--- config.mk ---
export PLATFORM = asap7
export DESIGN_NAME = event_mux41_rr
export DESIGN_NICKNAME = d
export VERILOG_FILES = /design/src/rtl/event_mux_pkg.sv /design/src/rtl/event_mux41_rr_pend_cnt.sv /design/src/rtl/event_mux41_rr.sv
export SDC_FILE = /design/constraint.sdc
export NUM_CORES = 1
export LEC_CHECK = 0
export BUFFER_PORTS_ARGS = -buffer_cell BUFx2_ASAP7_75t_R
export CAP_MARGIN = 20
export CORE_MARGIN = 1.2
export CORE_UTILIZATION = 30
export CORNER = BC
export CTS_CLUSTER_DIAMETER = 15
export DETAILED_ROUTE_END_ITERATION = 12
export SYNTH_ARGS = -nofsm -noshare
export SYNTH_HDL_FRONTEND = slang
export SYNTH_SLANG_ARGS = --single-unit
export TNS_END_PERCENT = 5
--- constraint.sdc ---
# times in ps, capacitances in fF
create_clock -name clk -period 250 [get_ports clk]
set_input_delay 12.5 -clock clk [delete_from_list [all_inputs] [get_ports clk]]
set_output_delay 12.5 -clock clk [all_outputs]
set_load 0.5 [all_outputs]
--- src/rtl/event_mux_pkg.sv ---
// event_mux_pkg: shared constants, FSM state type and round-robin search for event_mux41_rr.
package event_mux_pkg;
  localparam int NCH = 4;
  localparam int SEL_W = 2;
  typedef enum logic {IDLE, OFFER} state_e;
  // Lowest offset from ptr (mod NCH) with a nonzero count wins.
  function automatic logic [SEL_W-1:0] rr_pick(input logic [NCH-1:0] nz, input logic [SEL_W-1:0] ptr);
    logic [SEL_W-1:0] sel;
    sel = ptr;
    for (int i = NCH - 1; i >= 0; i--)
      if (nz[ptr + SEL_W'(i)]) sel = ptr + SEL_W'(i);
    return sel;
  endfunction
endpackage

--- src/rtl/event_mux41_rr_pend_cnt.sv ---
// pend_cnt: per-channel rising-edge detect, saturating pending counter and sticky overflow flag.
module pend_cnt #(
  parameter int CNT_W = 3
) (
  input  logic clk,
  input  logic rst,
  input  logic req_i,
  input  logic grant_i,
  input  logic ovf_clr,
  output logic nonzero,
  output logic ovf
);
  logic req_q, req_d, ovf_q, ovf_d, ev, sat;
  logic [CNT_W-1:0] cnt_q, cnt_d;
  always_comb begin
    req_d = req_i;
    ev = req_i & ~req_q;
    sat = &cnt_q;
    cnt_d = (ev & ~grant_i & ~sat) ? cnt_q + 1'b1 : (grant_i & ~ev) ? cnt_q - 1'b1 : cnt_q;
    ovf_d = (ev & ~grant_i & sat) | (ovf_q & ~ovf_clr);
  end
  always_ff @(posedge clk or posedge rst)
    if (rst) begin
      req_q <= 1'b0;
      cnt_q <= '0;
      ovf_q <= 1'b0;
    end else begin
      req_q <= req_d;
      cnt_q <= cnt_d;
      ovf_q <= ovf_d;
    end
  assign nonzero = |cnt_q;
  assign ovf = ovf_q;
endmodule

--- src/rtl/event_mux41_rr.sv ---
// event_mux41_rr: merges four event lines onto one valid/ready channel tagged with the source number.
module event_mux41_rr
  import event_mux_pkg::*;
#(
  parameter int CNT_W = 3
) (
  input  logic             clk,
  input  logic             rst,
  input  logic [NCH-1:0]   req,
  input  logic             out_ready,
  output logic             out_valid,
  output logic [SEL_W-1:0] out_sel,
  output logic [NCH-1:0]   ovf,
  input  logic             ovf_clr
);
  state_e state_q, state_d;
  logic [SEL_W-1:0] ptr_q, ptr_d, sel_q, sel_d;
  logic [NCH-1:0] nz, grant;
  logic gnt;
  for (genvar i = 0; i < NCH; i++) begin : g_ch
    pend_cnt #(.CNT_W(CNT_W)) u_cnt (
      .clk(clk), .rst(rst), .req_i(req[i]), .grant_i(grant[i]),
      .ovf_clr(ovf_clr), .nonzero(nz[i]), .ovf(ovf[i])
    );
  end
  // Selection looks only at registered counts; a grant always forces one IDLE cycle.
  always_comb begin
    gnt = (state_q == OFFER) & out_ready;
    state_d = (state_q == IDLE) ? (|nz ? OFFER : IDLE) : (gnt ? IDLE : OFFER);
    sel_d = ((state_q == IDLE) & |nz) ? rr_pick(nz, ptr_q) : sel_q;
    ptr_d = gnt ? sel_q + 1'b1 : ptr_q;
    grant = gnt ? NCH'(1) << sel_q : '0;
  end
  always_ff @(posedge clk or posedge rst)
    if (rst) begin
      state_q <= IDLE;
      ptr_q <= '0;
      sel_q <= '0;
    end else begin
      state_q <= state_d;
      ptr_q <= ptr_d;
      sel_q <= sel_d;
    end
  assign out_valid = (state_q == OFFER);
  assign out_sel = sel_q;
endmodule
### Word level (Yosys, flattened, before mapping)

Cells that the tools add are included.

| cells by class | value |
|---|---|
| $add $sub $neg | 12 |
| order comparisons | 4 |
| shifts and indexed selects | 1 |
| mux-type cells | 24 |
| bitwise logic cells | 48 |
| reduce and logical (&&, ||, !) cells | 13 |

Operators with widths:

| kind | count |
|---|---|
| bitwise AND 1 bit | 26 |
| 2-to-1 mux 3 bit | 8 |
| inverter 1 bit | 18 |
| adder 3 x 1 -> 3 bit, second input constant | 4 |
| less-than comparator 2 x 3 -> 1 bit, second input constant | 4 |
| AND reduction 3 bit | 4 |
| OR reduction 12 bit | 1 |
| OR reduction 3 bit | 4 |
| subtractor 3 x 1 -> 3 bit, second input constant | 4 |
| binary-select mux 1 bit (select 2 bit) | 4 |
| 2-to-1 mux 2 bit | 4 |
| nonzero test 2 bit | 4 |
| 2-to-1 mux 1 bit | 7 |
| adder 2 x 1 -> 2 bit, second input constant | 2 |
| adder 2 bit, second input constant | 2 |
| 2-to-1 mux 4 bit | 1 |
| bitwise OR 1 bit | 4 |
| << shifter 1 x 2 -> 4 bit, first input constant | 1 |

| word-level totals | value |
|---|---|
| register bits after elaboration | 25 |
| bits of input ports | 8 |
| output and inout port bits | 7 |
| word-level logic and storage cells | 117 |

### Logic depth before layout (Yosys ltp)

Gate-level depths: netlist of run 1.

| logic depth | value |
|---|---|
| word-level depth | 7 |
| mapped depth | 9 |
| depth with buffers taken out | 8 |

### Modules after synthesis

From an unflattened synthesis of run 1, not the netlist that was laid out.

| unflattened totals | value |
|---|---|
| cells, all modules | 178 |
| area, all modules | 23.678 um^2 |

Modules (own cells, without submodules):

| module | times used | cells each | area each (um^2) | sequential area each (um^2) |
|---|---|---|---|---|
| pend_cnt | 4 | 32 | 4.432 | 1.895 |
| event_mux41_rr | 1 | 50 | 5.949 | 1.895 |

### Least setup slack after synthesis of run 1

No wires, ideal clock.

| path | value |
|---|---|
| path type | reg2reg |
| from | register g_ch[2].u_cnt.cnt_q[2] |
| to | register g_ch[2].u_cnt.cnt_q[2] |
| library setup time | 15.4 ps |
| arrival | 181.1 ps |
| required time | 234.6 ps |
| setup slack | 53.6 ps |
| cell stages (with the launch flop) | 9 |
| path buffers | 0 |
| period minus slack after synthesis | 196.4 ps |
| path through | DFFASRHQNx1 > OR3x1 > NAND2x1 > OR2x2 > FAx1 > INVx1 > OR2x2 > OA21x2 > XOR2x1 |

| between the ends | value |
|---|---|
| word-level cells in the longest chain between the ends | 4 |
| elaborated cells on any way between the ends | 8 |
| classes of those cells | add/sub (2); mux (2); bitwise (2); reduce/logical (2) |

Ends and longest elaborated chain:

| what | RTL line | text |
|---|---|---|
| from (decl) | event_mux41_rr_pend_cnt.sv:14 | `logic [CNT_W-1:0] cnt_q, cnt_d;` |
| from (signal assigned) | event_mux41_rr_pend_cnt.sv:29 | `cnt_q <= cnt_d;` |
| parallel branches: the longest is 4 deep, another holds subtractor 3 x 1 -> 3 bit | n/a |  |

Parallel ways; which one is timed is not known. The select of a mux whose other input is x is not followed.
A chain may end at the register's enable or synchronous reset.

### Worst setup path in the final report of run 1

| path | value |
|---|---|
| from | register sel_q[1], in the netlist out_sel[1] |
| to | register g_ch[2].u_cnt.cnt_q[2] |

| between the ends | value |
|---|---|
| word-level cells in the longest chain between the ends | 6 |
| elaborated cells on any way between the ends | 8 |
| classes of those cells | shift (1); mux (2); bitwise (4); reduce/logical (1) |

Ends and longest elaborated chain:

| what | RTL line | text |
|---|---|---|
| from (decl) | event_mux41_rr.sv:17 | `logic [SEL_W-1:0] ptr_q, ptr_d, sel_q, sel_d;` |
| from (signal assigned) | event_mux41_rr.sv:42 | `sel_q <= sel_d;` |
| << shifter 1 x 2 -> 4 bit (*) | event_mux41_rr.sv:32 | `grant = gnt ? NCH'(1) << sel_q : '0;` |
| 2-to-1 mux 4 bit (*) | event_mux41_rr.sv:32 |  |
| inverter 1 bit | event_mux41_rr_pend_cnt.sv:19 | `cnt_d = (ev & ~grant_i & ~sat) ? cnt_q + 1'b1 : (grant_i & ~ev) ? cnt_q - 1'b1 : cnt_q;` |
| bitwise AND 1 bit (2 in a row) | event_mux41_rr_pend_cnt.sv:19 |  |
| 2-to-1 mux 3 bit or nonzero test 2 bit (tied branches) | n/a |  |

Mark *: on every way between the ends. The rest lies on a longest branch, timed or not.

==> results of run 1 <==
==> per-layer routing <==
layer / routed length, um / vias up
M1: - / 651
M2: 174 / 910
M3: 201 / 64
M4: 30 / 6
M5: 3 / 0
M6: 0 / 0
M7: 0 / -
==> layout make-up <==
cell class / instances / share of cell area, %
sequential: 25 / 32.6
inverter: 24 / 3.81
clock buffer: 4 / 1.55
timing repair buffer: 35 / 9.03
tie: 25 / 3.76
multi-input combinational: 110 / 42.8
tap: 64 / 6.42
==> cells in the mapped netlist, drive strengths merged (4+ instances only) <==
cell type	n
AO21	9
OR3	9
NOR2	6
OA21	11
NAND3	4
XNOR2	4
INV	24
NAND2	12
DFFASRHQN	25
BUF	12
AND2	8
AND3	11
AND4	5
==> worst max path at each step <==
stage	from	endpoint	slack, ps
after floorplan	g_ch[2].u_cnt.cnt_q[2]	g_ch[2].u_cnt.cnt_q[2]	54
after global placement	out_sel[1]	g_ch[2].u_cnt.cnt_q[2]	47
after detailed placement	out_sel[1]	g_ch[2].u_cnt.cnt_q[2]	46
after CTS	out_sel[1]	g_ch[2].u_cnt.cnt_q[2]	42
after global routing	out_sel[1]	g_ch[2].u_cnt.cnt_q[2]	36
final	out_sel[1]	g_ch[2].u_cnt.cnt_q[2]	43
==> report_power, final <==
part | switching, mW | internal, mW | total, mW | leakage (nW)
Sequential | 0.0789 | 0.222 | 0.301 | 2.96
Clock | 0.0475 | 0.0437 | 0.0912 | 0.359
Combinational | 0.200 | 0.204 | 0.404 | 11.4
Total | 0.327 | 0.469 | 0.796 | 14.8
==> kinds of logic after synthesis <==
logic type	share of synthesized area [%]
flops	39.1
fa+ha+maj	1.68
compound gates	18.8
other cells	0.180
simple gates	26.8
xor+xnor	4.03
buf+inv	9.38
==> through the flow <==
step | utilization, % | area [um2]
6_report | 37.8 | 29.1
3_3_place_gp | 35.7 | 27.5
3_5_place_dp | 35.7 | 27.5
4_1_cts | 37.8 | 29.1
5_1_grt | 37.8 | 29.1
2_1_floorplan | - | 25.3
==> sequential cells by signal, indices dropped and copies added (netlist names) <==
name,cells
ptr_q,2
out_sel,2
g_ch.u_cnt.cnt_q,12
g_ch.u_cnt.ovf,4
out_valid,1
g_ch.u_cnt.req_q,4
==> worst reg2reg max path: cells and delay by family, from the launching register on <==
kind                       cells  stage delay [ps]
buffers and inverters          2               22
and+or+nand+nor                3               59
adders and majority gates      1               16
AOI/OAI and AO/OA              1               17
xor gates and xnor gates       1               15
DFF                            1               68
==> key figures, run 1 <==
STA
  – RSZ-0062 raised after global routing: false
  – Setup TNS: 0 ps
  – Fmax achieved: 4.83 GHz
  – Slew HR: 50.9%
  – Setup Skew: 3.75 ps
  – Worst-Margin Slew: 157 ps
  – Setup Viol. Count Final: 0
  – Final min period: 207 ps
  – Final Hold Vio Count: 0
  – Final setup margin: 42.8 ps
  – Period utilisation layout: 82.9%
  – Final-report max-slew violation count: 0
  – Minimum hold slack: 6.51 ps

Final layout
  – Most common cell after layout, fill and taps aside: BUFx2
  – Final net count: 234
  – Fraction of layout cells with a size suffix above 1: 35.0%
  – Multi-input logic area: 12.5 um2
  – Area Overhead vs Synth: 19.9%
  – Register area: 9.48 um2
  – N_diodes: 0
  – Most frequent cells in the layout: BUFx2 (33), DFFASRHQNx1 (25), TIEHIx1 (25)
  – FILL cells: 398
  – Finished Layout Cells: 287

Routing
  – Routed WL: 408 um
  – DRT Pass-1 Iters: 4
  – Via count: 1631
  – Residual DRC: 0
  – DRT antenna net count: 0
  – Routed length per instance: 1.42 um
  – DRT iter0 DRCs: 58
  – DR vias/cell: 5.68

Global routing
  – Maximum number of pins on one net before global-route repair: 26
  – Total gr overflow: 0
  – M2 usage: 9.57%
  – GR Util M4: 1.62%
  – Most Crowded Layer GR: M2
  – Total GRT Usage: 4.09%
  – First-pass GRT wire length: 677 um
  – M3 usage: 8.09%
  – Vias in the first global route: 1495

Floorplanning
  – I/O pins: 15
  – Die H: 11.4 um
  – DIE WIDTH: 11.4 um
  – Initial Utilization: 31.5%
  – FP Rows: 32
  – Core area: 77.0 um2
  – Die area: 130 um2

Clock network
  – Worst-path clk slew: 32 ps
  – Clk Latency, worst-skew pair: 38 ps
  – Gates resized, CTS repair: 0
  – Clk buf depth: 2
  – Setup Buffers After CTS: 0
  – Clock Sinks: 25
  – Root buffer cell: BUFx2
  – CTS tree: built
  – CTS Buf Count: 3
  – Hold_buf cts: 16
  – H-tree levels: 1

Yosys
  – Warnings, synthesis: 1
  – Post-synth top flop: DFFASRHQNx1
  – Largest area contributor in the netlist: DFFASRHQNx1
  – Synth Cell Area: 24.2 um2
  – Synth cell types: 38
  – Mean Syn Cell Area: 0.141 um2
  – Sequential fraction of the synthesis area: 39.1%
  – Synth top area share: 39.1%
  – Synthesized flop and latch total: 25
  – Syn Inst Count: 172
  – Post-synth ARST share: 100%
  – Top cells by area, synth: DFFASRHQNx1 (39%), OA21x2 (4.6%), NAND2x1 (4.3%)

Placed design
  – Worst slack at placement: 46.1 ps
  – HPWL after DPL: 304 um
  – IO Port Bufs: 14
  – Gpl congestion: 0.525
  – Placed Cells: 267

Setup path
  – Reg2reg setup slack: 43 ps
  – CP Class: flop to flop
  – CP max FO: 7
  – Startpoint Class: flop
  – WP data required: 277 ps
  – Crit path max-delay family: flip-flops
  – Most common cell type on the critical path: OR2x2
  – Slowest Stage Delay on Critical Path: 68 ps
  – Critical Path Stages: 8
  – Arr. time, crit path: 234 ps
  – Reg2reg end: g_ch[2].u_cnt.cnt_q[2]
  – Worst R2R Start: out_sel[1]
  – Worst-case reg-to-reg path depth: 8
  – Setup crit end kind: flop
  – CP bufs+invs: 2
  – Crit-path cells: INVx3 > AND4x1 > OR2x2 > FAx1 > INVx1 > OR2x2 > OA21x2 > XOR2x1
  – Slowest cell on crit path: DFFASRHQNx1

Power and ir drop
  – Worst IR drop on VDD: 5620 uV
  – PD cells: 27400 nW/um2
  – Final total power: 0.796 mW
  – P_leak: 14.8 nW

Worst hold path
  – Hold depth: 4
  – Hold EP: g_ch[2].u_cnt.req_q
  – Hold/Removal Path Class: input port to flop
  – Hold Path Origin: req[2]

Run
  – Max Cap Viol: 0

Status
  – Status: complete, no violations
Note: power is estimated with default switching activity, not from simulation.
==> inputs of run 2 (changes only) <==
Settings changed: ABC_AREA set to 1.
Clock period 250 ps to 187 ps, I/O delays scaled along.
==> run 2 against run 1 <==
  * The flow now finishes with violations (setup timing)
  * Count of clock-buffer cells in the layout is the same
  * Critical path depth fell by 1
  * Via count up 5.8%
  * Critical path type unchanged
==> key figures, run 2 <==
Final layout
  – Fraction of layout cells with a size suffix above 1: 37.0% (was 35.0%)
  – Largest register FFs: 12 (unchanged)
  – Final net count: 276 (was 234)
  – FILL cells: 414 (was 398)
  – Most frequent cells in the layout: BUFx2 (34), BUFx3 (29), INVx1 (28) (was BUFx2 (33), DFFASRHQNx1 (25), TIEHIx1 (25))
  – N_diodes: 0 (unchanged)
  – Most common cell after layout, fill and taps aside: BUFx2 (unchanged)
  – Area Overhead vs Synth: 29.8% (was 19.9%)
  – Largest Register: g_ch.u_cnt.cnt_q (unchanged)
  – Final Util: 41.2% (was 37.8%)

Routing
  – Wl on M2: 174 um (unchanged)
  – WL M3: 211 um (was 201 um)
  – Routed WL: 420 um (was 408 um)
  – Residual DRC: 0 (unchanged)
  – Via count: 1725 (was 1631)
  – DRT antenna net count: 0 (unchanged)
  – WL M4: 19 um (was 30 um)
  – DR vias/cell: 5.24 (was 5.68)
  – Max layer used: M5 (unchanged)
  – DRT iter0 DRCs: 7 (was 58)
  – DRT Pass-1 Iters: 3 (was 4)
  – Routed length per instance: 1.28 um (was 1.42 um)

Global routing
  – Total GRT Usage: 4.13% (was 4.09%)
  – Vias in the first global route: 1736 (was 1495)
  – Maximum number of pins on one net before global-route repair: 26 (unchanged)
  – Total gr overflow: 0 (unchanged)
  – First-pass GRT wire length: 723 um (was 677 um)

Yosys
  – Post-synth ARST share: 100% (unchanged)
  – Mean Syn Cell Area: 0.132 um2 (was 0.141 um2)
  – Post-synth top flop: DFFASRHQNx1 (unchanged)
  – Synthesized flop and latch total: 25 (unchanged)
  – Sequential fraction of the synthesis area: 38.6% (was 39.1%)
  – Synth Cell Area: 24.6 um2 (was 24.2 um2)
  – Most common cell in the synthesized netlist: INVx1 (was DFFASRHQNx1)
  – Synth cell types: 33 (was 38)
  – Largest area contributor in the netlist: DFFASRHQNx1 (unchanged)
  – Syn Inst Count: 186 (was 172)
  – Warnings, synthesis: 1 (unchanged)
  – Synth top area share: 38.6% (was 39.1%)
  – Top cells by area, synth: DFFASRHQNx1 (39%), OAI21x1 (8.1%), NAND2x1 (6.0%) (was DFFASRHQNx1 (39%), OA21x2 (4.6%), NAND2x1 (4.3%))
  – Most frequent cells after synthesis: INVx1 (28), DFFASRHQNx1 (25), NAND2x1 (17), OAI21x1 (17), AOI21x1 (12) (was DFFASRHQNx1 (25), INVx1 (21), NAND2x1 (12), OA21x2 (11))

Setup path
  – CP bufs+invs: 0 (was 2)
  – Startpoint Class: flop (unchanged)
  – Slowest cell on crit path: DFFASRHQNx1 (unchanged)
  – Worst R2R Start: out_valid (was out_sel[1])
  – CP Class: flop to flop (unchanged)
  – CP max FO: 3 (was 7)
  – CP startpoint: out_valid (was out_sel[1])
  – Critical Path Stages: 7 (was 8)
  – Worst-case reg-to-reg path depth: 7 (was 8)
  – Arr. time, crit path: 222 ps (was 234 ps)
  – Reg2reg setup slack: -10 ps (was 43 ps)
  – Crit path max-delay family: simple AND/OR/NAND/NOR gates (was flip-flops)
  – WP data required: 213 ps (was 277 ps)
  – Crit-path cells: NOR2x1 > AND3x1 > OR4x1 > FAx1 > AND2x2 > AO21x1 > XOR2x2 (was INVx3 > AND4x1 > OR2x2 > FAx1 > INVx1 > OR2x2 > OA21x2 > XOR2x1)
  – Setup crit end kind: flop (unchanged)
  – Slowest Stage Delay on Critical Path: 48 ps (was 68 ps)

STA
  – Setup Viol. Count Final: 2 (was 0)
  – Final setup margin: -9.65 ps (was 42.8 ps)
  – Worst-Margin Slew: 60.4 ps (was 157 ps)
  – Setup Skew: 3.06 ps (was 3.75 ps)
  – Final-report max-slew violation count: 0 (unchanged)
  – Period utilisation layout: 105% (was 82.9%)
  – Minimum hold slack: 4.73 ps (was 6.51 ps)
  – Setup TNS: -17.5 ps (was 0 ps)
  – Fmax achieved: 5.09 GHz (was 4.83 GHz)
  – Slew HR: 81.1% (was 50.9%)
  – Final min period: 197 ps (was 207 ps)
  – RSZ-0062 raised after global routing: true (was false)
  – Final Hold Vio Count: 0 (unchanged)

Worst hold path
  – Hold/Removal Path Class: input port to flop (unchanged)
  – Hold Path Origin: req[0] (was req[2])
  – Hold depth: 4 (unchanged)

Power and ir drop
  – Seq pwr share: 25.7% (was 37.8%)
  – PD cells: 45700 nW/um2 (was 27400 nW/um2)
  – Switching power share of the total: 45.4% (was 41.0%)
  – Combinational power share: 68.1% (was 50.8%)
  – Net Switching: 0.661 mW (was 0.327 mW)
  – Final total power: 1.46 mW (was 0.796 mW)
  – Internal: 0.796 mW (was 0.469 mW)
  – P_leak: 16.2 nW (was 14.8 nW)
  – Worst IR drop on VDD: 7080 uV (was 5620 uV)
  – Clock Power Share: 6.3% (was 11.5%)

Clock network
  – CTS Buf Count: 3 (unchanged)
  – Clk buf depth: 2 (unchanged)
  – Worst-path clk slew: 31 ps (was 32 ps)
  – CTS tree: built (unchanged)
  – H-tree levels: 1 (unchanged)
  – Clk Latency, worst-skew pair: 37 ps (was 38 ps)
  – Clock Sinks: 25 (unchanged)
  – Root buffer cell: BUFx2 (unchanged)

Floorplanning
  – FP Rows: 32 (unchanged)
  – Core area: 77.4 um2 (was 77.0 um2)
  – DIE WIDTH: 11.5 um (was 11.4 um)
  – I/O pins: 15 (unchanged)
  – Die area: 131 um2 (was 130 um2)
  – Initial Utilization: 31.7% (was 31.5%)
  – Die H: 11.5 um (was 11.4 um)

Placed design
  – IO Port Bufs: 14 (unchanged)
  – Worst slack at placement: -12.8 ps (was 46.1 ps)
  – HPWL after DPL: 338 um (was 304 um)
  – Gpl congestion: 0.507 (was 0.525)

Run
  – Max Cap Viol: 0 (unchanged)

Status
  – Status: finished, violations left (was complete, no violations)
  – Failing checks: setup timing
run 2: changes by cell type after synthesis, sizes merged, moves of 4 or more:
cell | previous run | this run
AND3 | 11 | 6
OA21 | 11 | 5
NOR2 | 6 | 10
AOI21 | 2 | 12
AND4 | 5 | 0
NAND2 | 12 | 20
OAI21 | 3 | 17
OR3 | 9 | 1
BUF | 12 | 8
INV | 24 | 40
run 2: area by class of cell:
type                            count  area (um2)  area share [%]
Tap cell                           64        1.87            5.85
Tie cell                           25        1.09            3.43
Inverter                           40        1.94            6.08
Sequential cell                    25        9.48            29.7
Multi-Input combinational cell    112        12.5            39.2
Timing Repair Buffer               59        4.72            14.8
Clock buffer                        4       0.292           0.914
run 2: final timing paths:
check                                         endpoint
worst max-delay path            g_ch[2].u_cnt.cnt_q[2]
worst min-delay path               g_ch[0].u_cnt.req_q
worst max register to register  g_ch[2].u_cnt.cnt_q[2]
worst min register to register       g_ch[2].u_cnt.ovf
max in group asynchronous       g_ch[3].u_cnt.cnt_q[1]
min in group asynchronous       g_ch[2].u_cnt.cnt_q[1]
run 2: what timing repair did:
item                                    4_1_cts  5_1_grt
gates resized for setup                       1        1
endpoints found under the hold margin        35        2
endpoints found under the setup margin        6        8
setup buffers                                 3        0
pin swaps                                     6        3
hold buffers                                 15        1
run 2: per-stage QoR:
| stage | area [um2] | instances |
|---|---|---|
| 2_1_floorplan | 25.6 | 210 |
| 3_3_place_gp | 30.0 | 306 |
| 3_5_place_dp | 30.0 | 306 |
| 4_1_cts | 31.8 | 328 |
| 5_1_grt | 31.9 | 329 |
| 6_report | 31.9 | 329 |
run 2: logic make-up (layout without fill, tap and decap cells):
group	after synthesis	after routing	synth area share, %
compound gates	52	52	23.5
xor+xnor	7	7	4.80
fa+ha+maj	2	2	1.66
buf+inv	48	103	11.0
flops	25	25	38.6
other cells	1	25	0.178
simple gates	51	51	20.3
run 2: power by group through the flow:
stage                     clock [mW]  sequential (mW)  combinational, mW
after global routing           0.100            0.380               1.04
after detailed placement           0            0.382              0.970
final                         0.0911            0.374              0.992
after CTS                     0.0929            0.375              0.996
after floorplan                    0            0.392              0.775
after global placement             0            0.380              0.967
run 2: tightest hold or removal path: cells and delay by family:
family / cells / cell delay (ps)
buffers and inverters: 4 / 47
run 2: layer usage:
layer / vias up / GRT usage (%)
M7: - / 0
M6: 0 / 0
M5: 0 / 1.67
M4: 11 / 0.986
M3: 39 / 8.51
M2: 961 / 8.90
M1: 714 / -
==> inputs of run 3 (changes only) <==
Settings changed: CORE_UTILIZATION 30 to 64, PLACE_DENSITY set to 0.86.
Clock period 187 ps to 243 ps, I/O delays scaled along.
==> run 3 against run 2 <==
  * Final area is 9.9% lower
  * Via count fell by 1.8%
  * Critical path depth unchanged
  * The run now ends clean
  * Highest routed layer unchanged
==> key figures, run 3 (synthesis results as in run 2) <==
Global routing
  – M3 usage: 17.5% (was 8.51%)
  – M2 usage: 14.6% (was 8.90%)
  – Maximum number of pins on one net before global-route repair: 26 (unchanged)
  – Total gr overflow: 0 (unchanged)
  – Most Crowded Layer GR: M3 (was M2)
  – GR Util M4: 1.69% (was 0.986%)
  – Vias in the first global route: 1728 (was 1736)
  – First-pass GRT wire length: 741 um (was 723 um)
  – Total GRT Usage: 7.42% (was 4.13%)

Floorplanning
  – Core area: 36.2 um2 (was 77.4 um2)
  – FP Rows: 22 (was 32)
  – I/O pins: 15 (unchanged)
  – DIE WIDTH: 8.60 um (was 11.5 um)
  – Die area: 73.9 um2 (was 131 um2)
  – Die H: 8.60 um (was 11.5 um)
  – Initial Utilization: 67.8% (was 31.7%)

Placed design
  – Worst slack at placement: 28.3 ps (was -12.8 ps)
  – HPWL after DPL: 337 um (was 338 um)
  – IO Port Bufs: 14 (unchanged)
  – Gpl congestion: 0.512 (was 0.507)

Worst hold path
  – Hold depth: 4 (unchanged)
  – Hold/Removal Path Class: input port to flop (unchanged)

STA
  – Period utilisation layout: 90.0% (was 105%)
  – Worst-Margin Slew: 155 ps (was 60.4 ps)
  – RSZ-0062 raised after global routing: false (was true)
  – Final Hold Vio Count: 0 (unchanged)
  – Setup Skew: 3.42 ps (was 3.06 ps)
  – Setup TNS: 0 ps (was -17.5 ps)
  – Setup Viol. Count Final: 0 (was 2)
  – Fmax achieved: 4.57 GHz (was 5.09 GHz)
  – Slew HR: 51.5% (was 81.1%)
  – Final-report max-slew violation count: 0 (unchanged)
  – Final setup margin: 24.3 ps (was -9.65 ps)
  – Final min period: 219 ps (was 197 ps)

Final layout
  – Most frequent cells in the layout: BUFx2 (32), INVx1 (28), DFFASRHQNx1 (25), TIEHIx1 (25) (was BUFx2 (34), BUFx3 (29), INVx1 (28))
  – N_diodes: 0 (unchanged)
  – Largest Register: g_ch.u_cnt.cnt_q (unchanged)
  – Largest register FFs: 12 (unchanged)
  – Final net count: 248 (was 276)
  – Area Overhead vs Synth: 17.0% (was 29.8%)
  – Most common cell after layout, fill and taps aside: BUFx2 (unchanged)
  – Fraction of layout cells with a size suffix above 1: 29.5% (was 37.0%)

Setup path
  – CP max FO: 4 (was 3)
  – Startpoint Class: flop (unchanged)
  – Arr. time, crit path: 246 ps (was 222 ps)
  – Setup crit end kind: flop (unchanged)
  – CP Class: flop to flop (unchanged)
  – WP data required: 270 ps (was 213 ps)
  – Worst-case reg-to-reg path depth: 7 (unchanged)

Status
  – Status: complete, no violations (was finished, violations left)

Clock network
  – H-tree levels: 1 (unchanged)
  – Root buffer cell: BUFx2 (unchanged)
  – CTS tree: built (unchanged)
  – Worst-path clk slew: 30 ps (was 31 ps)
  – Clk Latency, worst-skew pair: 37 ps (about the same)
  – Clock Sinks: 25 (unchanged)
  – Clk buf depth: 2 (unchanged)
  – CTS Buf Count: 3 (unchanged)

Run
  – Max Cap Viol: 0 (unchanged)

Routing
  – Via count: 1694 (was 1725)
  – Residual DRC: 0 (unchanged)
  – Routed length per instance: 1.47 um (was 1.28 um)
  – DRT antenna net count: 0 (unchanged)
  – DRT iter0 DRCs: 30 (was 7)
  – Routed WL: 413 um (was 420 um)
  – DRT Pass-1 Iters: 2 (was 3)
  – DR vias/cell: 6.03 (was 5.24)

Power and ir drop
  – PD cells: 35800 nW/um2 (was 45700 nW/um2)
  – Worst IR drop on VDD: 9660 uV (was 7080 uV)
  – P_leak: 14.0 nW (was 16.2 nW)
  – Final total power: 1.03 mW (was 1.46 mW)
==> run 3: what timing repair did <==
action | 4_1_cts | 5_1_grt
hold buffers | 14 | 0
setup buffers | 0 | 0
resized for setup | 0 | 0
endpoints found under the hold margin | 9 | 0
==> run 3: layout make-up <==
class | instances | area (um2)
clock buffers | 4 | 0.292
fillers | 174 | 7.49
inverters | 40 | 1.94
multi-input cells | 112 | 12.4
flip-flops and latches | 25 | 9.48
well taps | 44 | 1.28
tie cells | 25 | 1.09
repair buffers | 31 | 2.30
==> run 3: metal layers <==
metal  up-vias  routed length [um]
M6           0                   0
M1         656                   -
M5           0                   9
M2         928                 128
M3          96                 240
M4          14                  34
M7           -                   0
==> run 3: critical path: stages (launching register included) <==
cell         delay (ps)
DFFASRHQNx1          56
INVx2                16
AND3x1               17
OR4x2                39
FAx1                 23
AND2x2               20
AO21x1               12
XOR2x2               24
==> run 3: per-stage QoR <==
step / hold slack (ps) / instance area (um2) / utilization (%) / instances
final: 3.73 / 28.8 / 79.3 / 281
after global routing: 3.80 / 28.8 / 79.3 / 281
after CTS: 3.47 / 28.8 / 79.3 / 281
after detailed placement: 14.4 / 27.4 / 75.7 / 263
after global placement: 14.3 / 27.4 / 75.7 / 263
after floorplan: 2.18 / 25.6 / - / 210
==> run 3: power by group <==
group / internal, mW / total, mW / switching [mW]
sequential: 0.237 / 0.315 / 0.0783
combinational: 0.273 / 0.647 / 0.374
clock: 0.0222 / 0.0682 / 0.0461
total: 0.532 / 1.03 / 0.498
==> run 3: worst paths after layout <==
| kind | from | slack (ps) | endpoint |
|---|---|---|---|
| worst max-delay path | g_ch[0].u_cnt.cnt_q[1] | 24 | g_ch[0].u_cnt.cnt_q[2] |
| worst min-delay path | out_ready | 4 | out_valid |
| worst max register to register | g_ch[0].u_cnt.cnt_q[1] | 24 | g_ch[0].u_cnt.cnt_q[2] |
| worst min register to register | g_ch[3].u_cnt.cnt_q[1] | 45 | g_ch[3].u_cnt.cnt_q[1] |
| max in group asynchronous | rst | 207 | g_ch[3].u_cnt.cnt_q[0] |
| min in group asynchronous | rst | 9 | g_ch[0].u_cnt.cnt_q[1] |
